$ cat config.mk
export PLATFORM = ihp-sg13g2
export DESIGN_NAME = shift_add_multiplier
export DESIGN_NICKNAME = d
export VERILOG_FILES = /design/src/rtl/shift_add_multiplier_pkg.sv /design/src/rtl/shift_add_multiplier_cla.sv /design/src/rtl/shift_add_multiplier.sv
export SDC_FILE = /design/constraint.sdc
export NUM_CORES = 1
export LEC_CHECK = 0
export CAP_MARGIN = 20
export CORE_UTILIZATION = 40
export CTS_CLUSTER_DIAMETER = 200
export CTS_CLUSTER_SIZE = 6
export DETAILED_ROUTE_END_ITERATION = 10
export DONT_BUFFER_PORTS = 1
export GPL_TIMING_DRIVEN = 0
export SLEW_MARGIN = 25
export SYNTH_ARGS = -nofsm -noshare
export SYNTH_HDL_FRONTEND = slang
export SYNTH_SLANG_ARGS = --single-unit
$ cat constraint.sdc
create_clock -name clk -period 3.3 [get_ports clk]
set_input_delay 0.165 -clock clk [delete_from_list [all_inputs] [get_ports clk]]
set_output_delay 0.165 -clock clk [all_outputs]
set_load 0.01 [all_outputs]
$ cat src/rtl/shift_add_multiplier_pkg.sv
// Shared types and sizing helpers for the shift-and-add multiplier.
package mul_pkg;

  typedef enum logic [1:0] {
    IDLE = 2'd0,
    RUN  = 2'd1,
    DONE = 2'd2
  } state_t;

  // Width of the iteration counter; never below one bit.
  function automatic int cnt_width(input int w);
    return (w > 1) ? $clog2(w) : 1;
  endfunction

endpackage

$ cat src/rtl/shift_add_multiplier_cla.sv
// Parallel-prefix (Kogge-Stone) carry-lookahead adder, purely combinational.
module carry_lookahead_adder #(
  parameter int WIDTH = 32
) (
  input  logic [WIDTH-1:0] i_a,
  input  logic [WIDTH-1:0] i_b,
  input  logic             i_c_in,
  output logic [WIDTH-1:0] o_sum,
  output logic             o_c_out
);

  logic [WIDTH-1:0] w_g;
  logic [WIDTH-1:0] w_p;
  logic [WIDTH-1:0] w_gg;
  logic [WIDTH-1:0] w_pg;
  logic [WIDTH:0]   w_c;

  assign w_g = i_a & i_b;
  assign w_p = i_a ^ i_b;

  // Carry-in folded into bit 0 generate so the prefix tree yields every carry.
  always_comb begin
    w_gg    = w_g;
    w_pg    = w_p;
    w_gg[0] = w_g[0] | (w_p[0] & i_c_in);
    for (int d = 1; d < WIDTH; d = d * 2) begin
      for (int i = WIDTH - 1; i >= d; i--) begin
        w_gg[i] = w_gg[i] | (w_pg[i] & w_gg[i-d]);
        w_pg[i] = w_pg[i] & w_pg[i-d];
      end
    end
    w_c = {w_gg, i_c_in};
  end

  assign o_sum   = w_p ^ w_c[WIDTH-1:0];
  assign o_c_out = w_c[WIDTH];

endmodule

$ cat src/rtl/shift_add_multiplier.sv
// Unsigned multi-cycle shift-and-add multiplier, one iteration per clock,
// valid/ready handshakes on both operand and product sides.
module shift_add_multiplier
  import mul_pkg::*;
#(
  parameter int WIDTH = 32
) (
  input  logic               clk,
  input  logic               rst,
  input  logic               in_valid,
  output logic               in_ready,
  input  logic [WIDTH-1:0]   a,
  input  logic [WIDTH-1:0]   b,
  output logic               out_valid,
  input  logic               out_ready,
  output logic [2*WIDTH-1:0] product
);

  localparam int CW = cnt_width(WIDTH);

  state_t             r_state;
  logic [WIDTH-1:0]   r_mcand;
  logic [WIDTH-1:0]   r_hi;
  logic [WIDTH-1:0]   r_lo;
  logic [CW-1:0]      r_cnt;
  logic [2*WIDTH-1:0] r_product;

  logic [WIDTH-1:0]   w_addend;
  logic [WIDTH-1:0]   w_sum;
  logic               w_c_out;
  logic [2*WIDTH-1:0] w_shifted;
  logic               w_last;

  assign w_addend = r_lo[0] ? r_mcand : '0;

  carry_lookahead_adder #(.WIDTH(WIDTH)) u_cla (
    .i_a     (r_hi),
    .i_b     (w_addend),
    .i_c_in  (1'b0),
    .o_sum   (w_sum),
    .o_c_out (w_c_out)
  );

  // {c_out, sum, lo} >> 1: carry-out lands in the top bit, never dropped.
  assign w_shifted = {w_c_out, w_sum, r_lo[WIDTH-1:1]};
  assign w_last    = (r_cnt == CW'(WIDTH - 1));

  always_ff @(posedge clk or posedge rst) begin
    if (rst) begin
      r_state   <= IDLE;
      r_mcand   <= '0;
      r_hi      <= '0;
      r_lo      <= '0;
      r_cnt     <= '0;
      r_product <= '0;
    end else begin
      case (r_state)
        IDLE: begin
          if (in_valid) begin
            r_mcand <= a;
            r_lo    <= b;
            r_hi    <= '0;
            r_cnt   <= '0;
            r_state <= RUN;
          end
        end
        RUN: begin
          {r_hi, r_lo} <= w_shifted;
          r_cnt        <= r_cnt + CW'(1);
          if (w_last) begin
            r_product <= w_shifted;
            r_state   <= DONE;
          end
        end
        DONE: begin
          if (out_ready) r_state <= IDLE;
        end
        default: r_state <= IDLE;
      endcase
    end
  end

  assign in_ready  = (r_state == IDLE);
  assign out_valid = (r_state == DONE);
  assign product   = r_product;

endmodule

==> results of run 1 <==
cells in the final DEF, fill, tap and decap left out, types with 21 or more instances in the layout:
master,n
a22oi_1,26
inv_1,33
dlygate4sd3_1,64
mux2_1,57
and2_1,59
buf_16,23
nor2_1,47
nor2b_1,24
buf_8,44
nand2_1,161
buf_1,177
a21o_1,21
buf_2,21
o21ai_1,170
xor2_1,24
dfrbpq_1,167
xnor2_1,40
nand3_1,36
a21oi_1,67
metal layers:
layer / vias up / routed length [µm]
Metal1: 4474 / -
Metal2: 4222 / 21400
Metal3: 278 / 19700
Metal4: 2 / 1880
Metal5: - / 11
worst min-delay path, cell delays in order:
cell,delay (ns)
mux2_1,0.10
nand2_1,0.04
o21ai_1,0.04
kinds of logic (layout without fill, tap and decap cells):
family	after synthesis	after routing
mux	57	57
simple gates	404	404
buf+inv	142	370
flops	167	167
xor+xnor	64	64
compound gates	303	303
worst max path at each step:
stage / from / to / slack [ns]
finish: r_lo[0] / product[52] / 0.23
global route: r_lo[0] / product[52] / 0.04
CTS: r_lo[0] / product[52] / 0.02
detailed placement: r_lo[0] / product[52] / -0.30
global placement: rst / product[53] / -1.14
floorplan: rst / product[0] / 0.09
power by group:
group | switching, µW | total, µW | internal (µW)
clock | 682 | 2130 | 1440
sequential | 445 | 4450 | 4010
combinational | 2160 | 3880 | 1720
total | 3290 | 10500 | 7170
flip-flops by register name, indices dropped and copies added, names as in the netlist:
| signal | count |
|---|---|
| r_hi | 32 |
| r_lo | 32 |
| r_mcand | 32 |
| r_cnt | 5 |
| product | 64 |
| r_state | 2 |
per-stage QoR:
step / power (µW) / std cells / utilization (%) / setup WS [ns]
6_report: 10500 / 1365 / 48.6 / 0.231
5_1_grt: 11000 / 1365 / 48.6 / 0.0383
4_1_cts: 10500 / 1365 / 48.6 / 0.0165
3_5_place_dp: 8250 / 1245 / 42.7 / -0.296
2_1_floorplan: 7200 / 1137 / - / 0.0873
3_3_place_gp: 8030 / 1137 / 41.0 / -1.14
cell type report:
| type | instances | area [µm²] |
|---|---|---|
| Buffer | 114 | 1340 |
| Clock buffer | 49 | 1500 |
| Clock inverter | 7 | 38.1 |
| Fill cell | 2537 | 22700 |
| Inverter | 28 | 156 |
| Multi-Input combinational cell | 828 | 8390 |
| Sequential cell | 167 | 8180 |
| Timing Repair Buffer | 172 | 1850 |
Yosys cell counts, drive strengths merged:
cell type	number
nor3	15
nor2b	24
xor2	24
or2	7
nand2	163
dfrbpq	167
o21ai	170
buf	114
a221oi	19
or4	5
a21oi	67
and3	8
and4	6
xnor2	40
nor2	48
or3	3
and2	61
mux2	57
nand2b	10
a21o	21
nand3b	1
inv	28
nand4	8
nor4	9
a22oi	26
nand3	36
what timing repair did:
| action | 4_1_cts | 5_1_grt |
|---|---|---|
| hold buffers | 64 | 0 |
| endpoints found under the hold margin | 65 | 0 |
| setup endpoints to repair | 28 | 30 |
| gates resized for setup | 5 | 4 |
| setup buffers | 0 | 0 |
==> results by group, run 1 <==
Route
  • Vias after detailed routing: between 8000 and 9000
  • Post-Route WL: approximately 43 mm
  • DRC violations left: 0
  • Drt pass-1 iters: 4
  • Antenna Nets Post-Route: 0
  • WL/cell: roughly 31 µm
  • Vias per inst: between 6 and 7
  • DR iter-0 viols: 469

Global routing
  • Initial antenna violation count: 0
  • Global-route wire length before repair: ~65 mm
  • Largest net degree at the start of global routing: 17
  • GRT Max-Usage Layer: Metal2
  • Vias in the first global route: about 9100
  • GR Layer Usage Metal2: between 20% and 30%
  • All-layer global routing usage: under 10%
  • GR Layer Usage Metal4: less than 1%
  • Grt total ovfl: 0
  • Metal3 Use GR: 15.0%

Place
  • Input/output buffers: 0
  • GPL Wtd Cong: 0.503
  • Hpwl dp: roughly 33 mm
  • Placed Instance Area: 18800 µm²

Cells and area
  • Fraction of layout cells with a size suffix above 1: 7.69%
  • Post-route design area: around 21000 µm²
  • ANT cells: 0
  • Layout area overhead: 18.8%
  • Final #Nets: ~1400

Logic synthesis
  • Syn Std Cell Area: around 18000 µm²
  • Top cell type by total area after synthesis: dfrbpq_1
  • Synth warn: 1
  • Number of synthesized register bits: ~170
  • Cells after Synth: around 1100
  • Post-synth top area share: 45.3%
  • Largest cells by area after synthesis: dfrbpq_1, o21ai_1, nand2_1, mux2_1, a21oi_1
  • Sequential-to-total area share from yosys stat: 45.3%
  • Simple-gate portion of the synthesized area: between 10% and 20%
  • Post-synthesis mux area share: 5.72%
  • Combinational family with the most area after synthesis: simple AND/OR/NAND/NOR gates
  • Syn_area_per_cell: 15.9 µm²
  • Xor/xnor share of the synthesized area: a little over 5%
  • Compound-Gate Fraction of Synth Area: approximately 16%
  • Mapped Nets: 1205
  • Cell variety after synth: 38

Critical path
  • Crit Path Max Fanout: 8
  • Slowest-stage cell, CP: xnor2_1
  • Worst path buffer plus inverter count: 16
  • Max stage delay on crit path: 0.20 ns
  • Worst Setup Start Kind: flip-flop
  • Worst EP required: roughly 3.5 ns
  • Arr. time, crit path: between 3 and 4 ns
  • CP Cell Sequence: buf_8, buf_2, buf_4, buf_2, buf_2, buf_2, buf_2, buf_2, buf_2, buf_2, buf_2, buf_1, buf_1, buf_2, buf_1, buf_2, a21o_1, o21ai_1, xnor2_1, o21ai_1
  • WP depth: 20
  • R2R cell count: 20
  • CP delay by family, top: buffers and inverters
  • Worst R2R Setup Slack: ~0.23 ns
  • Top cell by count, worst path: buf_2
  • CP Class: flip-flop to flip-flop
  • Critical R2R Launch: r_lo[0]
  • Setup crit end kind: flip-flop
  • Worst r2r dst: product[52]

STA
  • Final setup viols: 0
  • Crit path time final: 3.07 ns
  • Fmax: 326 MHz
  • Final Hold Fails: 0
  • Clock Skew: a little under 0.008 ns
  • Pins over their fanout limit: 1
  • Tcrit/Tclk final: slightly above 90%
  • Hold slack final: 0.0180 ns
  • RSZ-0062 raised after global routing: no
  • Slew Viols, Final: 0
  • Slew @ Worst Pin: 0.391 ns
  • Max_slew headroom: 84.4%
  • Setup TNS: 0 ns

Pwr
  • Leakage: approximately 1.6 µW
  • Max VDD drop: about 14 mV
  • Pwr dens: just under 500 nW/µm²

Die
  • Core Box Area: 44100 µm²
  • Initial Utilization: a little over 40%
  • Total die area: between 60000 and 70000 µm²
  • # Taps: 0
  • Die width: 248 µm
  • Row count: between 50 and 60
  • I/O Pins: between 100 and 150
  • Chip Height: 248 µm

Worst hold path
  • Worst Hold End: r_lo[0]
  • Hold_sp: b[0]
  • HP Class: input pin to flip-flop
  • Hold depth: 3

CTS
  • Worst-skew pair later-pin latency: roughly 0.37 ns
  • CTS Buf Count: slightly below 50
  • CTS clk-pin slew, worst paths: ~0.03 ns
  • CTS Root Cell: buf_8
  • H-tree depth: 5
  • CTS Buffer Depth: 3
  • CTS tree: built
  • CTS Sinks: between 150 and 200

Outcome
  • Status: finished with violations
  • Failing checks: max-fanout violations

Flow run
  • Max Cap Viol: 0
No activity file was read; power rests on OpenSTA's default activity.
==> run 2, diff against run 1 <==
--- a/config.mk
+++ b/config.mk
@@ -6,12 +6,13 @@
 export NUM_CORES = 1
 export LEC_CHECK = 0
 export CAP_MARGIN = 20
-export CORE_UTILIZATION = 40
+export CORE_UTILIZATION = 55
 export CTS_CLUSTER_DIAMETER = 200
 export CTS_CLUSTER_SIZE = 6
 export DETAILED_ROUTE_END_ITERATION = 10
 export DONT_BUFFER_PORTS = 1
 export GPL_TIMING_DRIVEN = 0
+export PLACE_DENSITY = 0.76
 export SLEW_MARGIN = 25
 export SYNTH_ARGS = -nofsm -noshare
 export SYNTH_HDL_FRONTEND = slang
==> run 2 against run 1 <==
  * The flow still finishes with violations (max-fanout violations)
  * Clock power hardly changed
  * Worst setup slack worse by 0.051 ns
  * Maximum frequency is 1.6% lower
  * Cell count is 0.15% lower
  * Clock skew is 0.0013 ns lower
  * Count of clock-buffer cells in the layout stayed put
  * Largest cell class unchanged
  * Flip-flop and latch count stayed put
  * Global-route usage is 2.4 points higher
==> results by group, run 2 (synthesized netlist as in run 1, its figures left out) <==
CTS
  • H-tree depth: 5 (unchanged)
  • Setup bufs post-CTS: 0 (unchanged)
  • Worst-skew pair later-pin latency: 0.37 ns (about the same)
  • CTS Sinks: 167 (unchanged)
  • CTS clk-pin slew, worst paths: 0.03 ns (about the same)
  • CTS tree: built
  • CTS Root Cell: buf_8
  • CTS Buffer Depth: 3 (unchanged)
  • CTS Buf Count: 49 (unchanged)

Pwr
  • Leakage: 0.837 µW (-46%)
  • Max VDD drop: 8.76 mV (-38%)
  • Pwr dens: 487 nW/µm² (about the same)

STA
  • Max_slew headroom: 84.4% (about the same)
  • Setup TNS: 0 ns (unchanged)
  • Tcrit/Tclk final: 94.6% (+1.5 points)
  • Hold slack final: 0.0184 ns (+0.000382 ns)
  • Final worst slack: 0.180 ns (-0.0511 ns)
  • Final setup viols: 0 (unchanged)
  • Slew Viols, Final: 0 (unchanged)
  • Pins over their fanout limit: 1 (unchanged)
  • Final Hold Fails: 0 (unchanged)
  • RSZ-0062 raised after global routing: no
  • Crit path time final: 3.12 ns (+0.0511 ns)
  • Clock Skew: 0.00638 ns (-0.00130 ns)
  • Slew @ Worst Pin: 0.391 ns (-0.0000215 ns)
  • Fmax: 320 MHz (-1.6%)

Global routing
  • Largest net degree at the start of global routing: 17 (unchanged)
  • Vias in the first global route: 9050 (-0.98%)
  • All-layer global routing usage: 11.6% (+2.4 points)
  • Initial antenna violation count: 0 (unchanged)
  • Global-route wire length before repair: 63.7 mm (-2.5%)
  • Grt total ovfl: 0 (unchanged)

Route
  • WL/cell: 30.4 µm (-3.5%)
  • DR iter-0 viols: 537 (+14%)
  • DRC violations left: 0 (unchanged)
  • Drt pass-1 iters: 5 (+1)
  • Vias after detailed routing: 9154 (+2.0%)
  • Vias per inst: 6.72 (+2.1%)
  • Post-Route WL: 41.4 mm (-3.6%)
  • Antenna Nets Post-Route: 0 (unchanged)

Die
  • Chip Height: 216 µm (-13%)
  • Core Box Area: 32100 µm² (-27%)
  • Initial Utilization: 56.2% (+15 points)
  • I/O Pins: 134 (unchanged)
  • Total die area: 46800 µm² (-24%)
  • # Taps: 0 (unchanged)
  • Row count: 47 (-15%)
  • Die width: 216 µm (-13%)

Critical path
  • Critical R2R Launch: r_lo[0]
  • Worst Setup EP: product[52]
  • Worst R2R Setup Slack: 0.18 ns (-0.05 ns)
  • Worst r2r dst: product[52]
  • Arr. time, crit path: 3.35 ns (+0.05 ns)
  • Worst EP required: 3.53 ns (about the same)
  • Crit Path Max Fanout: 8 (unchanged)
  • R2R cell count: 19 (-5.0%)
  • Worst Setup Start Kind: flip-flop
  • CP Class: flip-flop to flip-flop
  • Setup crit end kind: flip-flop
  • CP Launch Point: r_lo[0]

Place
  • Hpwl dp: 31.0 mm (-7.1%)
  • GPL Wtd Cong: 0.521 (+3.6%)
  • DP Worst Slack: -0.0268 ns (+0.269 ns)
  • Input/output buffers: 0 (unchanged)

Cells and area
  • ANT cells: 0 (unchanged)
  • Final #Nets: 1426 (-0.14%)
  • Commonest non-fill, non-tap cell in the layout: buf_1
  • Fraction of layout cells with a size suffix above 1: 7.41% (-0.28 points)
  • Layout fillers: 1524 (-40%)
  • Max FFs per register: 64 (unchanged)
  • Commonest cells after routing, fill and taps aside: buf_1, o21ai_1, dfrbpq_1
  • Layout area overhead: 18.6%

Worst hold path
  • HP Class: input pin to flip-flop

Flow run
  • Max Cap Viol: 0 (unchanged)

Outcome
  • Status: finished with violations
  • Failing checks: max-fanout violations
-- run 2: per-stage QoR --
step           total power, µW  util (%)  instance area [µm²]  std cells
6_report                 10400      66.7                21400       1363
5_1_grt                  11000      66.7                21400       1363
4_1_cts                  10400      66.6                21400       1363
3_5_place_dp              8170      58.6                18800       1243
3_3_place_gp              7950      56.2                18100       1137
2_1_floorplan             7200         -                18100       1137
-- run 2: critical path, stage by stage (launching register included) --
cell and delay, ns:
dfrbpq_1 0.19, buf_8 0.08, buf_2 0.14, buf_4 0.14, buf_1 0.19, buf_2 0.16
buf_2 0.10, buf_1 0.18, buf_2 0.14, buf_1 0.17, buf_2 0.14, buf_1 0.18
buf_1 0.15, buf_2 0.17, buf_1 0.15, buf_2 0.17, a21o_1 0.13, o21ai_1 0.06
xnor2_1 0.20, o21ai_1 0.14
-- run 2: worst min path at each step --
| stage | cells after the start | from | to | slack (ns) |
|---|---|---|---|---|
| after global placement | 2 | a[21] | r_mcand[21] | 0.26 |
| after detailed placement | 2 | a[23] | r_mcand[23] | 0.27 |
| after global routing | 3 | b[0] | r_lo[0] | 0.006 |
| after CTS | 3 | b[0] | r_lo[0] | 0.005 |
| after floorplan | 2 | a[10] | r_mcand[10] | 0.26 |
| final | 3 | b[0] | r_lo[0] | 0.02 |
-- run 2: metal layers --
layer	vias to the layer above	wire [µm]	global-route usage, %	part of all wire (%)
Metal2	4346	20400	28.3	49
Metal3	326	19200	19.1	46
Metal5	-	27	0	0.065
Metal1	4472	-	-	-
Metal4	10	1750	0.0747	4.2
-- run 2: power breakdown --
group	total (µW)	switching [µW]	internal [µW]
Clock	2130	687	1440
Sequential	4450	443	4010
Combinational	3860	2150	1710
Total	10400	3280	7160
-- run 2: area by class of cell --
type	instances	area [µm²]	share of cell area, %
flip-flops and latches	167	8180	38.2
repair buffers	170	1820	8.51
plain buffers	114	1340	6.25
multi-input cells	828	8390	39.1
clock inverters	7	38.1	0.178
inverters	28	156	0.728
clock buffers	49	1500	7.02
-- run 2: timing repair --
item,4_1_cts,5_1_grt
setup endpoints to repair,11,29
hold buffers,64,0
hold endpoints to repair,64,0
gates resized for setup,2,3
==> run 3, diff against run 2 <==
--- a/config.mk
+++ b/config.mk
@@ -5,14 +5,15 @@
 export SDC_FILE = /design/constraint.sdc
 export NUM_CORES = 1
 export LEC_CHECK = 0
-export CAP_MARGIN = 20
+export ABC_AREA = 1
+export CAP_MARGIN = 10
 export CORE_UTILIZATION = 55
 export CTS_CLUSTER_DIAMETER = 200
 export CTS_CLUSTER_SIZE = 6
 export DETAILED_ROUTE_END_ITERATION = 10
 export DONT_BUFFER_PORTS = 1
 export GPL_TIMING_DRIVEN = 0
-export PLACE_DENSITY = 0.76
+export PLACE_DENSITY = 0.77
 export SLEW_MARGIN = 25
 export SYNTH_ARGS = -nofsm -noshare
 export SYNTH_HDL_FRONTEND = slang
==> run 3 against run 2 <==
  * The run still ends with max-fanout violations unresolved
  * Critical endpoint is now r_hi[31]
  * Largest cell class is now flip-flops and latches
  * Area after synthesis decreased by 18%
  * Maximum frequency increased by 3.8%
  * Largest power group unchanged
  * Die area decreased by 15%
  * Sequential share of layout area increased by 7.7 points
  * Cell count decreased by 18%
  * Register-to-register slack improved by 0.12 ns
==> results by group, run 3 <==
Outcome
  • Status: finished with violations
  • Failing checks: max-fanout violations

Global routing
  • Vias in the first global route: 6978 (-23%)
  • All-layer global routing usage: 10.7% (-0.95 points)
  • Grt total ovfl: 0 (unchanged)
  • Initial antenna violation count: 0 (unchanged)
  • Largest net degree at the start of global routing: 17 (unchanged)
  • Global-route wire length before repair: 48.4 mm (-24%)

Critical path
  • Worst Setup Start Kind: flip-flop
  • CP Launch Point: r_lo[0]
  • Top cell by count, worst path: nand2_2
  • Arr. time, crit path: 3.25 ns (-0.10 ns)
  • Worst EP required: 3.55 ns (+0.02 ns)
  • Worst path buffer plus inverter count: 7 (-8)
  • R2R cell count: 30 (+11)
  • Slowest-stage cell, CP: dfrbpq_1
  • Max stage delay on crit path: 0.22 ns (+0.02 ns)
  • Critical R2R Launch: r_lo[0]
  • Crit Path Max Fanout: 8 (unchanged)
  • CP delay by family, top: simple AND/OR/NAND/NOR gates
  • Setup crit end kind: flip-flop
  • Worst R2R Setup Slack: 0.29 ns (+0.12 ns)
  • Worst r2r dst: r_hi[31]
  • CP Class: flip-flop to flip-flop

Logic synthesis
  • Largest cells by area after synthesis: dfrbpq_1, o21ai_1, inv_1, nand2_1, mux2_1
  • Syn_area_per_cell: 15.9 µm² (+0.38%)
  • Compound-Gate Fraction of Synth Area: 14.7% (-1.8 points)
  • Xor/xnor share of the synthesized area: 1.56% (-3.6 points)
  • Mapped Nets: 1000 (-17%)
  • Number of synthesized register bits: 167 (unchanged)
  • Cells after Synth: 932 (-18%)
  • Synth warn: 1 (unchanged)
  • Top cell type by total area after synthesis: dfrbpq_1
  • Syn Std Cell Area: 14900 µm² (-18%)
  • Synth Flop Type: dfrbpq_1
  • Cell variety after synth: 27 (-29%)
  • Top-count cell post-synth: dfrbpq_1
  • Simple-gate portion of the synthesized area: 16.0% (-3.1 points)
  • Synth top cells by count: dfrbpq_1, inv_1, o21ai_1
  • Combinational family with the most area after synthesis: simple AND/OR/NAND/NOR gates
  • Post-synth top area share: 55.0% (+9.8 points)
  • Post-synthesis mux area share: 4.76% (-0.96 points)
  • Sequential-to-total area share from yosys stat: 55.0% (+9.8 points)

Cells and area
  • Final #Nets: 1177 (-17%)
  • FF/Latch Area: 8180 µm² (unchanged)
  • Fraction of layout cells with a size suffix above 1: 7.90% (+0.49 points)
  • Area of the multi-input gates: 5510 µm² (-34%)
  • Max FFs per register: 64 (unchanged)
  • Commonest non-fill, non-tap cell in the layout: dfrbpq_1
  • ANT cells: 0 (unchanged)
  • Layout area overhead: 19.9%
  • Layout fillers: 1205 (-21%)
  • Commonest cells after routing, fill and taps aside: dfrbpq_1, inv_1, o21ai_1

STA
  • Max_slew headroom: 88.0% (+3.6 points)
  • Slew @ Worst Pin: 0.301 ns (-0.0904 ns)
  • Final setup viols: 0 (unchanged)
  • Fmax: 333 MHz (+3.8%)
  • Clock Skew: 0.00868 ns (+0.00230 ns)
  • Pins over their fanout limit: 1 (unchanged)
  • Tcrit/Tclk final: 91.1% (-3.5 points)
  • Crit path time final: 3.01 ns (-0.115 ns)
  • Slew Viols, Final: 0 (unchanged)
  • RSZ-0062 raised after global routing: no
  • Final Hold Fails: 0 (unchanged)
  • Hold slack final: 0.0191 ns (+0.000710 ns)

Die
  • Initial Utilization: 55.9% (-0.32 points)
  • Chip Height: 199 µm (-7.8%)
  • # Taps: 0 (unchanged)
  • Die width: 199 µm (-7.8%)
  • I/O Pins: 134 (unchanged)
  • Row count: 43 (-8.5%)
  • Core Box Area: 26600 µm² (-17%)
  • Total die area: 39800 µm² (-15%)

Route
  • Vias per inst: 6.06 (-9.7%)
  • DR iter-0 viols: 448 (-17%)
  • Post-Route WL: 31.9 mm (-23%)
  • Vias after detailed routing: 6754 (-26%)
  • DRC violations left: 0 (unchanged)
  • Antenna Nets Post-Route: 0 (unchanged)
  • WL/cell: 28.6 µm (-5.8%)
  • Drt pass-1 iters: 4 (-1)

Pwr
  • Leakage: 0.694 µW (-17%)
  • Max VDD drop: 7.78 mV (-11%)
  • Pwr dens: 558 nW/µm² (+14%)
  • Total power: 9940 µW (-4.8%)

Worst hold path
  • Hold depth: 3 (unchanged)
  • Hold_sp: b[26]
  • HP Class: input pin to flip-flop
  • Worst Hold End: r_lo[26]

Place
  • Input/output buffers: 0 (unchanged)
  • Hpwl dp: 23.1 mm (-25%)
  • GPL Wtd Cong: 0.517 (-0.71%)

CTS
  • Worst-skew pair later-pin latency: 0.37 ns (about the same)
  • CTS Buf Count: 49 (unchanged)
  • CTS clk-pin slew, worst paths: 0.03 ns (about the same)
  • Post_cts resized: 0 (-2)
  • CTS tree: built
  • H-tree depth: 5 (unchanged)
  • CTS Root Cell: buf_8
  • CTS Buffer Depth: 3 (unchanged)
  • CTS Sinks: 167 (unchanged)

Flow run
  • Max Cap Viol: 0 (unchanged)
run 3: power by group:
part	switching (µW)	internal [µW]
Combinational	1930	1260
Sequential	433	4210
Clock	673	1440
Total	3030	6910
run 3: through the flow:
stage | instance area (µm²) | util (%) | setup WS (ns) | setup TNS [ns] | cells
after floorplan | 14900 | - | 0.0873 | 0 | 932
after global placement | 14900 | 55.9 | -0.927 | -143.78 | 932
after detailed placement | 15400 | 57.8 | 0.287 | 0 | 1001
after CTS | 17800 | 66.9 | 0.253 | 0 | 1112
after global routing | 17800 | 67.0 | 0.0126 | 0 | 1114
final | 17800 | 67.0 | 0.295 | 0 | 1114
run 3: what timing repair did:
item                                    in CTS  in global routing
setup buffers                                0                  1
endpoints found under the setup margin       0                  1
hold buffers                                55                  0
endpoints found under the hold margin       55                  0
run 3: cell type report:
class                      instances  share of cell area, %
clock inverter                     7                  0.214
multi-input combinational        574                   30.9
inverter                         146                   4.47
buffer                            45                   2.14
timing repair buffer             126                   7.93
clock buffer                      49                   8.44
sequential                       167                   45.9
run 3: worst max-delay path by stage:
stage	endpoint	slack [ns]	depth (start not counted)
after floorplan	product[0]	0.09	1
after global placement	r_mcand[21]	-0.93	1
after detailed placement	r_hi[31]	0.29	30
after CTS	r_hi[31]	0.25	30
after global routing	r_hi[30]	0.01	32
final	r_hi[31]	0.29	30
run 3: logic make-up after synthesis:
family / Yosys count
compound gates: 231
xor+xnor: 16
buf+inv: 191
flops: 167
mux: 39
simple gates: 288
run 3: per-layer routing:
layer | vias up | GRT usage [%] | wire length (µm)
Metal2 | 3066 | 26.4 | 16600
Metal5 | - | 0 | 0
Metal1 | 3537 | - | -
Metal3 | 151 | 17.0 | 14300
Metal4 | 0 | 0.245 | 1000
run 3: worst register-to-register path, delay by kind of cell, from the launching register on:
kind	cells	stage delay [ns]
compound gates	2	0.35
buf+inv	7	0.96
flops	1	0.22
simple gates	21	1.35
